File: config.mk
export PLATFORM = ihp-sg13g2
export DESIGN_NAME = name_initial_scroller
export DESIGN_NICKNAME = d
export VERILOG_FILES = /design/src/rtl/name_initial_scroller.sv
export SDC_FILE = /design/constraint.sdc
export NUM_CORES = 1
export LEC_CHECK = 0
export BUFFER_PORTS_ARGS = -buffer_cell sg13g2_buf_2
export CAP_MARGIN = 10
export CORE_MARGIN = 24
export CORE_UTILIZATION = 40
export CTS_CLUSTER_SIZE = 8
export DETAILED_ROUTE_END_ITERATION = 7
export PLACE_DENSITY = 0.67
export SLEW_MARGIN = 25
export SYNTH_ARGS = -nofsm -noshare
export SYNTH_HDL_FRONTEND = slang
export SYNTH_SLANG_ARGS = --single-unit
export TNS_END_PERCENT = 20
File: constraint.sdc
create_clock -name clk -period 4.3 [get_ports clk]
set_clock_uncertainty 0.2 [all_clocks]
set_input_delay 1.075 -clock clk [delete_from_list [all_inputs] [get_ports clk]]
set_output_delay 1.075 -clock clk [all_outputs]
set_load 0.01 [all_outputs]
File: src/rtl/name_initial_scroller.sv
// Multiplexed seven-segment message display with static or scrolling window.
// Latency: registered outputs; a write or offset change shows on the next edge.
// Backpressure: none; writes are always accepted, out-of-range slots are dropped.
module name_initial_scroller #(
  parameter int NUM_DIGITS     = 4,
  parameter int MSG_LEN        = 8,
  parameter int REFRESH_DIV    = 50000,
  parameter int SCROLL_DIV     = 25000000,
  parameter int SEG_ACTIVE_LOW = 1,
  localparam int AW = (MSG_LEN > 1) ? $clog2(MSG_LEN) : 1
) (
  input  logic                  clk,
  input  logic                  rst_n,
  input  logic                  wr_en,
  input  logic [AW-1:0]         wr_addr,
  input  logic [4:0]            wr_char,
  input  logic                  mode,
  input  logic                  run,
  output logic [0:6]            seg,
  output logic [NUM_DIGITS-1:0] an,
  output logic                  wrap
);

  localparam int IW = (NUM_DIGITS > 1) ? $clog2(NUM_DIGITS) : 1;
  localparam int RW = $clog2(REFRESH_DIV);
  localparam int SW = (SCROLL_DIV > 1) ? $clog2(SCROLL_DIV) : 1;
  localparam logic [6:0] BLANK_SEG = (SEG_ACTIVE_LOW != 0) ? 7'h7F : 7'h00;

  // Lit-high glyphs, bit 6 = segment a ... bit 0 = segment g.
  function automatic logic [6:0] glyph(input logic [4:0] code);
    logic [6:0] g;
    case (code)
      5'd1:    g = 7'b1110111; // A
      5'd2:    g = 7'b1111111; // B
      5'd3:    g = 7'b1001110; // C
      5'd4:    g = 7'b0111101; // D
      5'd5:    g = 7'b1001111; // E
      5'd6:    g = 7'b1000111; // F
      5'd7:    g = 7'b1011110; // G
      5'd8:    g = 7'b0110111; // H
      5'd9:    g = 7'b0110000; // I
      5'd10:   g = 7'b0111000; // J
      5'd11:   g = 7'b1010111; // K
      5'd12:   g = 7'b0001110; // L
      5'd13:   g = 7'b1110110; // M
      5'd14:   g = 7'b0010101; // N
      5'd15:   g = 7'b1111110; // O
      5'd16:   g = 7'b1100111; // P
      5'd17:   g = 7'b1110011; // Q
      5'd18:   g = 7'b0000101; // R
      5'd19:   g = 7'b1011011; // S
      5'd20:   g = 7'b0001111; // T
      5'd21:   g = 7'b0111110; // U
      5'd22:   g = 7'b0011100; // V
      5'd23:   g = 7'b0101010; // W
      5'd24:   g = 7'b0110111; // X
      5'd25:   g = 7'b0111011; // Y
      5'd26:   g = 7'b1101101; // Z
      default: g = 7'b0000000; // 0 and 27..31 are blank
    endcase
    return g;
  endfunction

  logic [4:0]            msg [MSG_LEN];
  logic [RW-1:0]         rcnt;
  logic [IW-1:0]         idx;
  logic [AW-1:0]         offset;
  logic [SW-1:0]         psc;
  logic                  fresh;      // first cycle of a new dwell: blank it
  logic                  wrap_pend;  // offset just wrapped; pulse wrap next edge
  logic                  refresh_tc;
  logic                  scroll_tc;
  logic                  offset_last;
  logic [AW-1:0]         slot;
  logic [6:0]            cur_glyph;
  logic [NUM_DIGITS-1:0] an_next;
  int unsigned           slot_sum;

  assign refresh_tc  = (rcnt == RW'(REFRESH_DIV - 1));
  assign scroll_tc   = (psc == SW'(SCROLL_DIV - 1));
  assign offset_last = (int'(offset) == MSG_LEN - 1);

  // Message register file: cleared on reset, in-range writes only.
  always_ff @(posedge clk or negedge rst_n) begin
    if (!rst_n) begin
      for (int i = 0; i < MSG_LEN; i++) msg[i] <= '0;
    end else if (wr_en && (int'(wr_addr) < MSG_LEN)) begin
      msg[wr_addr] <= wr_char;
    end
  end

  // Refresh dwell counter and active digit index; flag the start of each new dwell.
  always_ff @(posedge clk or negedge rst_n) begin
    if (!rst_n) begin
      rcnt  <= '0;
      idx   <= '0;
      fresh <= 1'b0;
    end else if (refresh_tc) begin
      rcnt  <= '0;
      idx   <= (int'(idx) == NUM_DIGITS - 1) ? '0 : idx + IW'(1);
      fresh <= 1'b1;
    end else begin
      rcnt  <= rcnt + RW'(1);
      fresh <= 1'b0;
    end
  end

  // Scroll prescaler and window offset; static mode parks both at zero.
  always_ff @(posedge clk or negedge rst_n) begin
    if (!rst_n) begin
      psc       <= '0;
      offset    <= '0;
      wrap_pend <= 1'b0;
    end else begin
      wrap_pend <= mode && run && scroll_tc && offset_last;
      if (!mode) begin
        psc    <= '0;
        offset <= '0;
      end else if (run) begin
        if (scroll_tc) begin
          psc    <= '0;
          offset <= offset_last ? '0 : offset + AW'(1);
        end else begin
          psc    <= psc + SW'(1);
        end
      end
    end
  end

  // Look up the character for the active digit and build its one-hot select.
  always_comb begin
    slot_sum  = 32'(offset) + 32'(idx);
    slot      = AW'(slot_sum % MSG_LEN);
    cur_glyph = glyph(msg[slot]);
    an_next   = ~(NUM_DIGITS'(1) << idx);
  end

  // Registered pin drivers; the first cycle of a dwell is dark to avoid ghosting.
  always_ff @(posedge clk or negedge rst_n) begin
    if (!rst_n) begin
      an   <= '1;
      seg  <= BLANK_SEG;
      wrap <= 1'b0;
    end else begin
      wrap <= wrap_pend;
      if (fresh) begin
        an  <= '1;
        seg <= BLANK_SEG;
      end else begin
        an  <= an_next;
        seg <= (SEG_ACTIVE_LOW != 0) ? ~cur_glyph : cur_glyph;
      end
    end
  end

endmodule

* Word level (Yosys, flattened, before mapping) *
Memory sizes are Yosys's and may differ from the RTL's.
Index checks and enable logic that the tools add are counted.

cells by class
  add/subtract/negate cells = 5
  magnitude comparators = 3
  eq/ne operators = 6
  shift operators = 1
  multiplexer cells = 18
  bitwise gates (word level) = 4
  reductions and logical operators = 5

operator list
  kind                     count
  $mux W25                 3
  $bwmux W40               1
  $add A25 B1 Y25 const B  1
  $eq A25 B25 Y1 const B   1
  $add A16 B1 Y16 const B  1
  $eq A16 B16 Y1 const B   1
  $mux W16                 1
  $bmux W5 S3              1
  $demux W5 S3             1
  $mux W5                  3
  $mux W3                  4
  $ge A4 B4 Y1 const B     2
  $not A3 Y4               2
  $mux W7                  1
  $not A7 Y7               1
  $logic_and A1 B1 Y1      4
  $lt A4 B1 Y1 const B     1
  $mux W4                  1
  $ne A2 B1 Y1 const B     2
  $not A4 Y4               1
  $shl A1 B2 Y4 const A    1
  $add A3 B1 Y3 const B    1
  $add A3 B2 Y3            1
  $eq A3 B1 Y1 const B     1
  5 further kinds          5

storage, ports and cells
  flip-flop bits (word level) = 100
  bits in read-only memories = 224
  bits of input ports = 13
  output and inout port bits = 12
  logic and storage cells = 60
  memories kept = 1

memory list
  name              words  width  read ports  clocked after memory_dff  wr ports  line  text
  (name not given)  32     7      1           0                         0         32    case (code)

* Depth between registers and ports, before layout *
Gate-level depths: netlist (run 1).
An unclocked memory read counts as a cell.

  depth in word-level cells = 8
  gate-level depth with buffers = 14
  depth with buffers taken out = 9

* Least setup slack after synthesis (run 1) *
Ideal clock, no wire load.

  path kind = input port to flip-flop
  start = input run
  end = register psc[20]
  library setup time = 123 ps
  arrival time = 1,717 ps
  data required time = 3,977 ps
  slack = 2,260 ps
  cell stages on the path = 6
  path buffers = 2
  cell sequence = buf_1 nand2b_1 buf_1 nand4_1 xor2_1 nor2_1

on the way
  longest elaborated chain between the ends = 1

ends and longest elaborated chain
  element                        line  text
  start: declaration             18    input logic run,
  $ne A2 B1 Y1 (no source line)  -
  end signal: assignment         124   psc <= psc + SW'(1);
  end: declaration               68    logic [SW-1:0] psc;

Every way passes these cells.
A chain may end at the register's enable or synchronous reset.

* Worst setup path in the final report (run 1) *
  start = register idx[1]
  end = register seg[6] (netlist bit)

on the way
  longest elaborated chain between the ends = 8

ends and longest elaborated chain
  element                                     line  text
  start: declaration                          66    logic [IW-1:0] idx;
  start signal: assignment                    100   idx <= (int'(idx) == NUM_DIGITS - 1) ? '0 : idx + IW'(1);
  $add A3 B2 Y3                               132   slot_sum = 32'(offset) + 32'(idx);
  $not A3 Y4 (implied by the code)            134   cur_glyph = glyph(msg[slot]);
  $bmux W5 S3                                 134
  $mux W5 (implied by the code) (2 in a row)  134
  $mem_v2 Z32 W7                              -
  $not A7 Y7                                  151   seg <= (SEG_ACTIVE_LOW != 0) ? ~cur_glyph : cur_glyph;
  $mux W7                                     146   if (fresh) begin
  end signal: assignment                      151
  end: declaration                            19    output logic [0:6] seg,

Every way passes these cells. The select of a mux whose other input is x is not followed.

==> results.toml, run 1 <==
[placement]
gp_congestion = 0.510
dp_hpwl_mm = 11.1
io_buffers = 24

[status]
violations = "max-fanout violations"
status = "finished with violations"

[clock_network]
cts_buffers = 17
tritoncts = "built"
cts_max_path_buffers = 2
ctsResizeCount = 0
cts.sinks = 100
cts_root_buf = "buf_8"
clk_latency_ns = 0.30
clkTransAtPathRegs_ns = 0.03
htree_levels = 4

[global_routing]
antenna_found_initial = 0
grt_use_total = 0.0500
grt_max_degree = 17
grt_pass1_vias = 4000
overflow = 0
grt_pass1_wl_mm = 24.7

[drt]
postRouteAntennaNets = 0
wl_metal2_mm = 7.30
drtIter0Drc = 231
dr_wl_metal4_um = 562
wl_per_cell_um = 25.4
dr_wl_metal3_mm = 7.05
num_vias = 3875
drc = 0
avgViaCountPerCell = 6.61
drt_pre_antenna_iters = 4
wirelength_mm = 14.9

[timing]
min_period_ns = 2.60
tightest_slew_ns = 0.442
maxSlewViolCount = 0
fmax_ghz = 0.384
hold_viol_final = 0
fin_setup_tns_ns = 0
finalCritPeriodShare = 0.606
setup_viol = 0
timing.slew.headroom = 0.824
fanout_violations = 1
rsz0062_at_grt = "no"

[die]
die_h_um = 203
taps = 0
num_rows = 40
top_level_ports = 25
dieWidth_um = 203
initial_core_util = 0.411
die-area_um2 = 41300
placeableCoreArea_um2 = 23400

[critical_path]
max_stage_delay_ns = 0.40
worst_setup_path_end_kind = "flip-flop"
critical_path.max_fanout = 8
path_cells = "buf_1, a22oi_1, o21ai_1, nand2_1, mux2_1, a221oi_1, buf_1, xnor2_1, mux2_1, nand2b_2, a221oi_1"
reg2reg_slack_ns = 1.70
crit_required_ns = 4.25
cp_slowest_cell = "a221oi_1"
worstPathArrival_ns = 2.56
crit_path_start_kind = "flip-flop"
path_class = "flip-flop to flip-flop"

[power]
power_mw = 2.54
pwr_density_cell_nw_per_um2 = 242
leakagePower_nw = 875
vdd_ir_drop_max_mv = 4.10

[finish]
nets = 589
syn_to_final_growth_pct = 8.99
drive_gt1_frac = 0.0819
multi_input_area_um2 = 4110
register_area_um2 = 4900
fillCellCount = 1347
n_antenna_cell = 0
final_core_util = 0.448

[synthesis]
synth_top_cell_area_share = 0.509
synth.distinct_cells = 34
synthesis.nets = 547
synthFlopType = "dfrbpq_1"
netlist_top_cells_area = "dfrbpq_1 51%, mux2_1 9.0%, nor2_1 3.7%, xnor2_1 3.6%, xor2_1 3.3%"
yosysWarnings = 1
synth_area_leader_cell = "dfrbpq_1"
avgSynthCellArea_um2 = 18.0
ys_ff_latch = 100
synth_cells = 534
syn-cell-area_um2 = 9630
yosysMostFrequentCell = "dfrbpq_1"
synthTopCellsByCount = "100 x dfrbpq_1, 49 x nor2_1, 48 x mux2_1, 35 x nand2_1, 29 x nand3_1"
synth.yosys.seq_area_share = 0.509

[flow_run]
drv_cap = 0

[worst_hold_path]
hold_class = "flip-flop to flip-flop"
[worst paths after layout]
path | start | depth (start not counted) | to
worst max-delay path | idx[1] | 11 | seg[6]
worst min-delay path | rcnt[2] | 1 | rcnt[2]
worst max register to register | idx[1] | 11 | seg[6]
worst min register to register | rcnt[2] | 1 | rcnt[2]
max in group asynchronous | rst_n | 5 | psc[19]
min in group asynchronous | rst_n | 1 | seg[2]
[repair_timing]
| action | CTS | global route |
|---|---|---|
| hold buffers | 1 | 0 |
| hold endpoints to repair | 1 | 0 |
| setup buffers | 0 | 0 |
[routing by layer]
layer | GRT usage | up-vias | part of all wire
Metal1 | - | 1989 | -
Metal2 | 0.120 | 1777 | 0.49
Metal3 | 0.0832 | 109 | 0.47
Metal4 | 0.000740 | 0 | 0.038
Metal5 | 0 | - | 0
[kinds of logic after synthesis]
kind of cell | Yosys count | synth area share
AOI/OAI and AO/OA | 74 | 0.0838
xor gates and xnor gates | 46 | 0.0693
buffers and inverters | 68 | 0.0642
DFF | 100 | 0.509
muxes | 48 | 0.0904
and+or+nand+nor | 198 | 0.183
[where the power goes]
group / switching (mW) / internal, mW
Combinational: 0.130 / 0.130
Sequential: 0.0401 / 1.39
Clock: 0.280 / 0.565
Total: 0.450 / 2.09
[cells in the final DEF, fill, tap and decap left out, types with 24 or more instances in the layout]
cell type and instances:
nand3_1 29, xnor2_1 24, inv_1 40, buf_2 24, nand2_1 35, mux2_1 48, buf_1 36, nor2_1 49
dfrbpq_1 100, o21ai_1 25
[stage by stage]
step	std cells	hold WS [ns]	cell area (um^2)	setup WS [ns]
floorplan	534	-0.0164	9630	2.26
global placement	556	-0.0119	9670	1.83
detailed placement	556	-0.00887	9670	1.72
CTS	586	0.0831	10500	1.69
global route	586	0.0921	10500	1.50
finish	586	0.0836	10500	1.70
[critical path: cells and delay by family (launching register included)]
family	cells	cell delay [ns]
AOI/OAI and AO/OA	4	0.79
muxes	2	0.33
DFF	1	0.22
buffers and inverters	2	0.44
and+or+nand+nor	2	0.35
xor gates and xnor gates	1	0.13
[registers in the layout, indices dropped and copies added, names as in the netlist]
register   count
idx            2
an             4
psc           25
msg           40
wrap_pend      1
rcnt          16
wrap           1
seg            7
offset         3
fresh          1
[area by class of cell]
cell class	count	area share
multi-input cells	366	0.392
repair buffers	62	0.0486
clock buffers	17	0.0714
inverters	29	0.0152
clock inverters	12	0.00622
flip-flops and latches	100	0.467
Power figures use the tool's default switching activity.
==> inputs of run 2 (changes only) <==
==> constraint.sdc (replaced) <==
create_clock -name clk -period 2.4 [get_ports clk]
set_clock_uncertainty 0.2 [all_clocks]
set_input_delay 0.6 -clock clk [delete_from_list [all_inputs] [get_ports clk]]
set_output_delay 0.6 -clock clk [all_outputs]
set_load 0.01 [all_outputs]
==> run 2 against run 1 <==
Effect of this change:
- global-route usage about the same
- clock power increased by 79%
- total power increased by 80%
- the run still ends with max-fanout violations unresolved
- sequential power increased by 79%
- critical path depth increased by 1
- sequential share of layout area decreased by 0.71 points
==> results.toml, run 2 (synthesized netlist as in run 1, its figures left out) <==
[timing]
tightest_slew_ns = 0.364
timing.slew.headroom = 0.855
fanout_violations = 1
finalCritPeriodShare = 0.914
layout_setup_ws_ns = 0.207
fin_setup_tns_ns = 0
maxSlewViolCount = 0
setup_viol = 0
fmax_ghz = 0.456
rsz0062_at_grt = "no"
hold_viol_final = 0
min_period_ns = 2.19

[clock_network]
htree_levels = 4
cts_root_buf = "buf_8"
tritoncts = "built"
cts_max_path_buffers = 2
clkTransAtPathRegs_ns = 0.03
clk_latency_ns = 0.29
cts_buffers = 17
cts.sinks = 100

[finish]
drive_gt1_frac = 0.0876
largestRegisters = "msg (40), psc (25), rcnt (16)"
layout_commonest_cell = "dfrbpq_1"
nets = 608
n_antenna_cell = 0
mostFrequentLayoutCells = "100 x dfrbpq_1, 50 x buf_1, 49 x nor2_1, 48 x mux2_1, 40 x inv_1"
largest-register = "msg"
largest_reg_flops = 40
syn_to_final_growth_pct = 10.7
final_cell_area_um2 = 10700

[drt]
wl_per_cell_um = 25.2
drc = 0
drtIter0Drc = 179
wirelength_mm = 15.2
postRouteAntennaNets = 0
drt_pre_antenna_iters = 4
num_vias = 3896
avgViaCountPerCell = 6.44

[placement]
gp_congestion = 0.517
dp_slack_ns = 0.173
dp_hpwl_mm = 11.4
io_buffers = 24
place_area_um2 = 9800

[die]
taps = 0
top_level_ports = 25
dieWidth_um = 203
die_h_um = 203
num_rows = 40
placeableCoreArea_um2 = 23400
die-area_um2 = 41300
initial_core_util = 0.411

[critical_path]
cp_top_family = "buffers and inverters"
worstPathArrival_ns = 2.16
path_cells = "buf_1, and2_1, xnor2_1, nand3_1, and3_1, a221oi_1, buf_1, buf_2, buf_1, o21ai_1, nand2b_1, a21oi_1"
worst_setup_path_end_kind = "flip-flop"
critical_path.max_fanout = 8
path_common_cell = "buf_1"
path_class = "flip-flop to flip-flop"
max_stage_delay_ns = 0.22
cp_slowest_cell = "dfrbpq_1"
crit_required_ns = 2.37
critical_path.n_buffers_inverters = 4
crit_path_start_kind = "flip-flop"

[global_routing]
overflow = 0
grt_max_degree = 17
antenna_found_initial = 0
grt_pass1_vias = 4106
grt_pass1_wl_mm = 24.9
grt_use_total = 0.0499

[status]
violations = "max-fanout violations"
status = "finished with violations"

[flow_run]
drv_cap = 0

[power]
vdd_ir_drop_max_mv = 7.30
leakagePower_nw = 860
pwr_density_cell_nw_per_um2 = 429

[worst_hold_path]
hold_class = "flip-flop to flip-flop"
## run 2: cell count changes in the layout (fill, tap and decap cells not counted)
cell and delta:
buf_1 +14, buf_2 +4, buf_8 +1
## run 2: stage by stage
stage | utilization | std cells | hold WS, ns | power (mW)
after CTS | 0.453 | 601 | 0.0812 | 4.60
after global routing | 0.455 | 605 | 0.0940 | 4.72
after floorplan | - | 534 | -0.0164 | 2.91
after global placement | 0.418 | 571 | -0.00987 | 3.07
final | 0.455 | 605 | 0.0778 | 4.57
after detailed placement | 0.418 | 571 | -0.0100 | 3.07
## run 2: area by class of cell
cell class | count | area, um^2
inverter | 29 | 160
clock buffer | 17 | 749
timing repair buffer | 81 | 671
clock inverter | 12 | 65.3
sequential | 100 | 4900
fill | 1365 | 12800
multi-input combinational | 366 | 4110
## run 2: power by group
| part | internal, mW | switching, mW | total, mW |
|---|---|---|---|
| combinational | 0.254 | 0.242 | 0.496 |
| clock | 1.01 | 0.502 | 1.51 |
| sequential | 2.49 | 0.0695 | 2.56 |
| total | 3.76 | 0.814 | 4.57 |
## run 2: path summary, 6_finish.rpt
kind                            cells past startpoint   endpoint  slack (ns)       from
worst min-delay path                                1    rcnt[1]        0.08    rcnt[1]
min in group asynchronous                           1    msg[22]        0.37      rst_n
max in group asynchronous                           4  offset[1]        1.06      rst_n
worst max-delay path                               12     seg[3]        0.21  offset[1]
worst min register to register                      1    rcnt[1]        0.08    rcnt[1]
worst max register to register                     12     seg[3]        0.21  offset[1]
## run 2: layer usage
metal / wire (um) / global-route usage / part of all wire
Metal2: 7750 / 0.117 / 0.51
Metal3: 7060 / 0.0844 / 0.46
Metal4: 435 / 0.00116 / 0.029
Metal5: 0 / 0 / 0
## run 2: worst register-to-register path, delay by kind of cell (launching register included)
| kind | cells | stage delay [ns] |
|---|---|---|
| buf+inv | 4 | 0.65 |
| flops | 1 | 0.22 |
| xor+xnor | 1 | 0.20 |
| simple gates | 4 | 0.49 |
| compound gates | 3 | 0.31 |
## run 2: timing repair
action,CTS,global route
setup buffers,0,4
gates resized for setup,0,0
hold endpoints to repair,1,0
hold buffers,1,0
endpoints found under the setup margin,0,1
==> inputs of run 3 (changes only) <==
--- a/config.mk
+++ b/config.mk
@@ -12,6 +12,7 @@
 export CTS_CLUSTER_SIZE = 8
 export DETAILED_ROUTE_END_ITERATION = 7
 export PLACE_DENSITY = 0.67
+export RECOVER_POWER = 50
 export SLEW_MARGIN = 25
 export SYNTH_ARGS = -nofsm -noshare
 export SYNTH_HDL_FRONTEND = slang
==> run 3 against run 2 <==
Effect of this change:
- the run still ends with max-fanout violations unresolved
- sequential power about the same
- setup slack got worse by 0.00087 ns
- sequential share of layout area about the same
- critical path depth unchanged
- die area unchanged
- non-clock buffer count unchanged
- cell count unchanged
- core utilization about the same
- sequential cell count unchanged
- routed wire length about the same
- critical path type unchanged
==> results.toml, run 3 (synthesized netlist as in run 1, its figures left out) <==
[critical_path]
crit_required_ns = 2.37
cp_slowest_cell = "dfrbpq_1"
path_cells = "buf_1, and2_1, xnor2_1, nand3_1, and3_1, a221oi_1, buf_1, buf_2, buf_1, o21ai_1, nand2b_1, a21oi_1"
path_common_cell = "buf_1"
cp_top_family = "buffers and inverters"
worstPathArrival_ns = 2.16
critical_path.max_fanout = 8
critical_path.n_buffers_inverters = 4
ff2ff_path_depth = 12
max_stage_delay_ns = 0.22
crit_cells = 12
path_class = "flip-flop to flip-flop"
crit_path_start_kind = "flip-flop"
worst_setup_path_end_kind = "flip-flop"

[timing]
hold_viol_final = 0
maxSlewViolCount = 0
finalCritPeriodShare = 0.914
rsz0062_at_grt = "no"
setup_viol = 0
fmax_ghz = 0.456
tightest_slew_ns = 0.361
fin_setup_tns_ns = 0
timing.slew.headroom = 0.856
holdWs_ns = 0.0778
min_period_ns = 2.19
fanout_violations = 1
layout_setup_ws_ns = 0.206

[flow_run]
drv_cap = 0

[clock_network]
cts_root_buf = "buf_8"
htree_levels = 4
cts_max_path_buffers = 2
clk_latency_ns = 0.29
cts.sinks = 100
ctsResizeCount = 0
clkTransAtPathRegs_ns = 0.03
cts_buffers = 17
tritoncts = "built"

[finish]
layoutNonFillerInstCount = 605
fillCellCount = 1367
largest_reg_flops = 40
layout_commonest_cell = "dfrbpq_1"
largestRegisters = "msg (40), psc (25), rcnt (16)"
mostFrequentLayoutCells = "100 x dfrbpq_1, 55 x buf_1, 49 x nor2_1, 48 x mux2_1, 40 x inv_1"
final_core_util = 0.454
drive_gt1_frac = 0.0793
largest-register = "msg"
final_cell_area_um2 = 10600
syn_to_final_growth_pct = 10.6
nets = 608
n_antenna_cell = 0

[drt]
dr_wl_metal3_mm = 7.05
wirelength_mm = 15.2
drt_pre_antenna_iters = 4
drtIter0Drc = 185
wl_metal2_mm = 7.78
postRouteAntennaNets = 0
drc = 0
dr_wl_metal4_um = 413
num_vias = 3913
avgViaCountPerCell = 6.47
wl_per_cell_um = 25.2

[power]
power_mw = 4.57
leakagePower_nw = 860
vdd_ir_drop_max_mv = 5.51
pwr_density_cell_nw_per_um2 = 429

[die]
num_rows = 40
placeableCoreArea_um2 = 23400
dieWidth_um = 203
top_level_ports = 25
die-area_um2 = 41300
taps = 0
initial_core_util = 0.411
die_h_um = 203

[global_routing]
grt_use_total = 0.0499
antenna_found_initial = 0
grt_pass1_vias = 4106
grt_pass1_wl_mm = 24.9
overflow = 0
grt_max_degree = 17

[placement]
place_area_um2 = 9800
gp_congestion = 0.517
placed_cells = 571
dp_slack_ns = 0.173
dp_hpwl_mm = 11.4
io_buffers = 24

[worst_hold_path]
hold_depth = 1
hold_class = "flip-flop to flip-flop"

[status]
violations = "max-fanout violations"
status = "finished with violations"
==> run 3: layer usage <==
metal,part of all wire,vias up,global-route usage
Metal5,0,-,0
Metal4,0.027,2,0.00116
Metal3,0.46,78,0.0844
Metal2,0.51,1798,0.117
Metal1,-,2035,-
==> run 3: final cells by class <==
class	instances	area (um^2)	area share
Clock buffer	17	749	0.0704
Clock inverter	12	65.3	0.00613
Inverter	29	160	0.0150
Multi-Input combinational cell	366	4110	0.386
Sequential cell	100	4900	0.460
Timing Repair Buffer	81	662	0.0622
==> run 3: power breakdown <==
group	switching (mW)	internal, mW
registers	0.0701	2.49
clock network	0.501	1.01
logic	0.242	0.253
total	0.813	3.76
==> run 3: repair_timing <==
item / in CTS / in global routing
hold buffers: 1 / 0
endpoints found under the hold margin: 1 / 0
setup endpoints to repair: 0 / 1
setup buffers: 0 / 4
==> run 3: path summary, 6_finish.rpt <==
check	from	to	slack (ns)
max reg2reg	offset[1]	seg[3]	0.21
max in group asynchronous	rst_n	offset[1]	0.91
min reg2reg	rcnt[1]	rcnt[1]	0.08
min in group asynchronous	rst_n	msg[22]	0.47
min	rcnt[1]	rcnt[1]	0.08
max	offset[1]	seg[3]	0.21
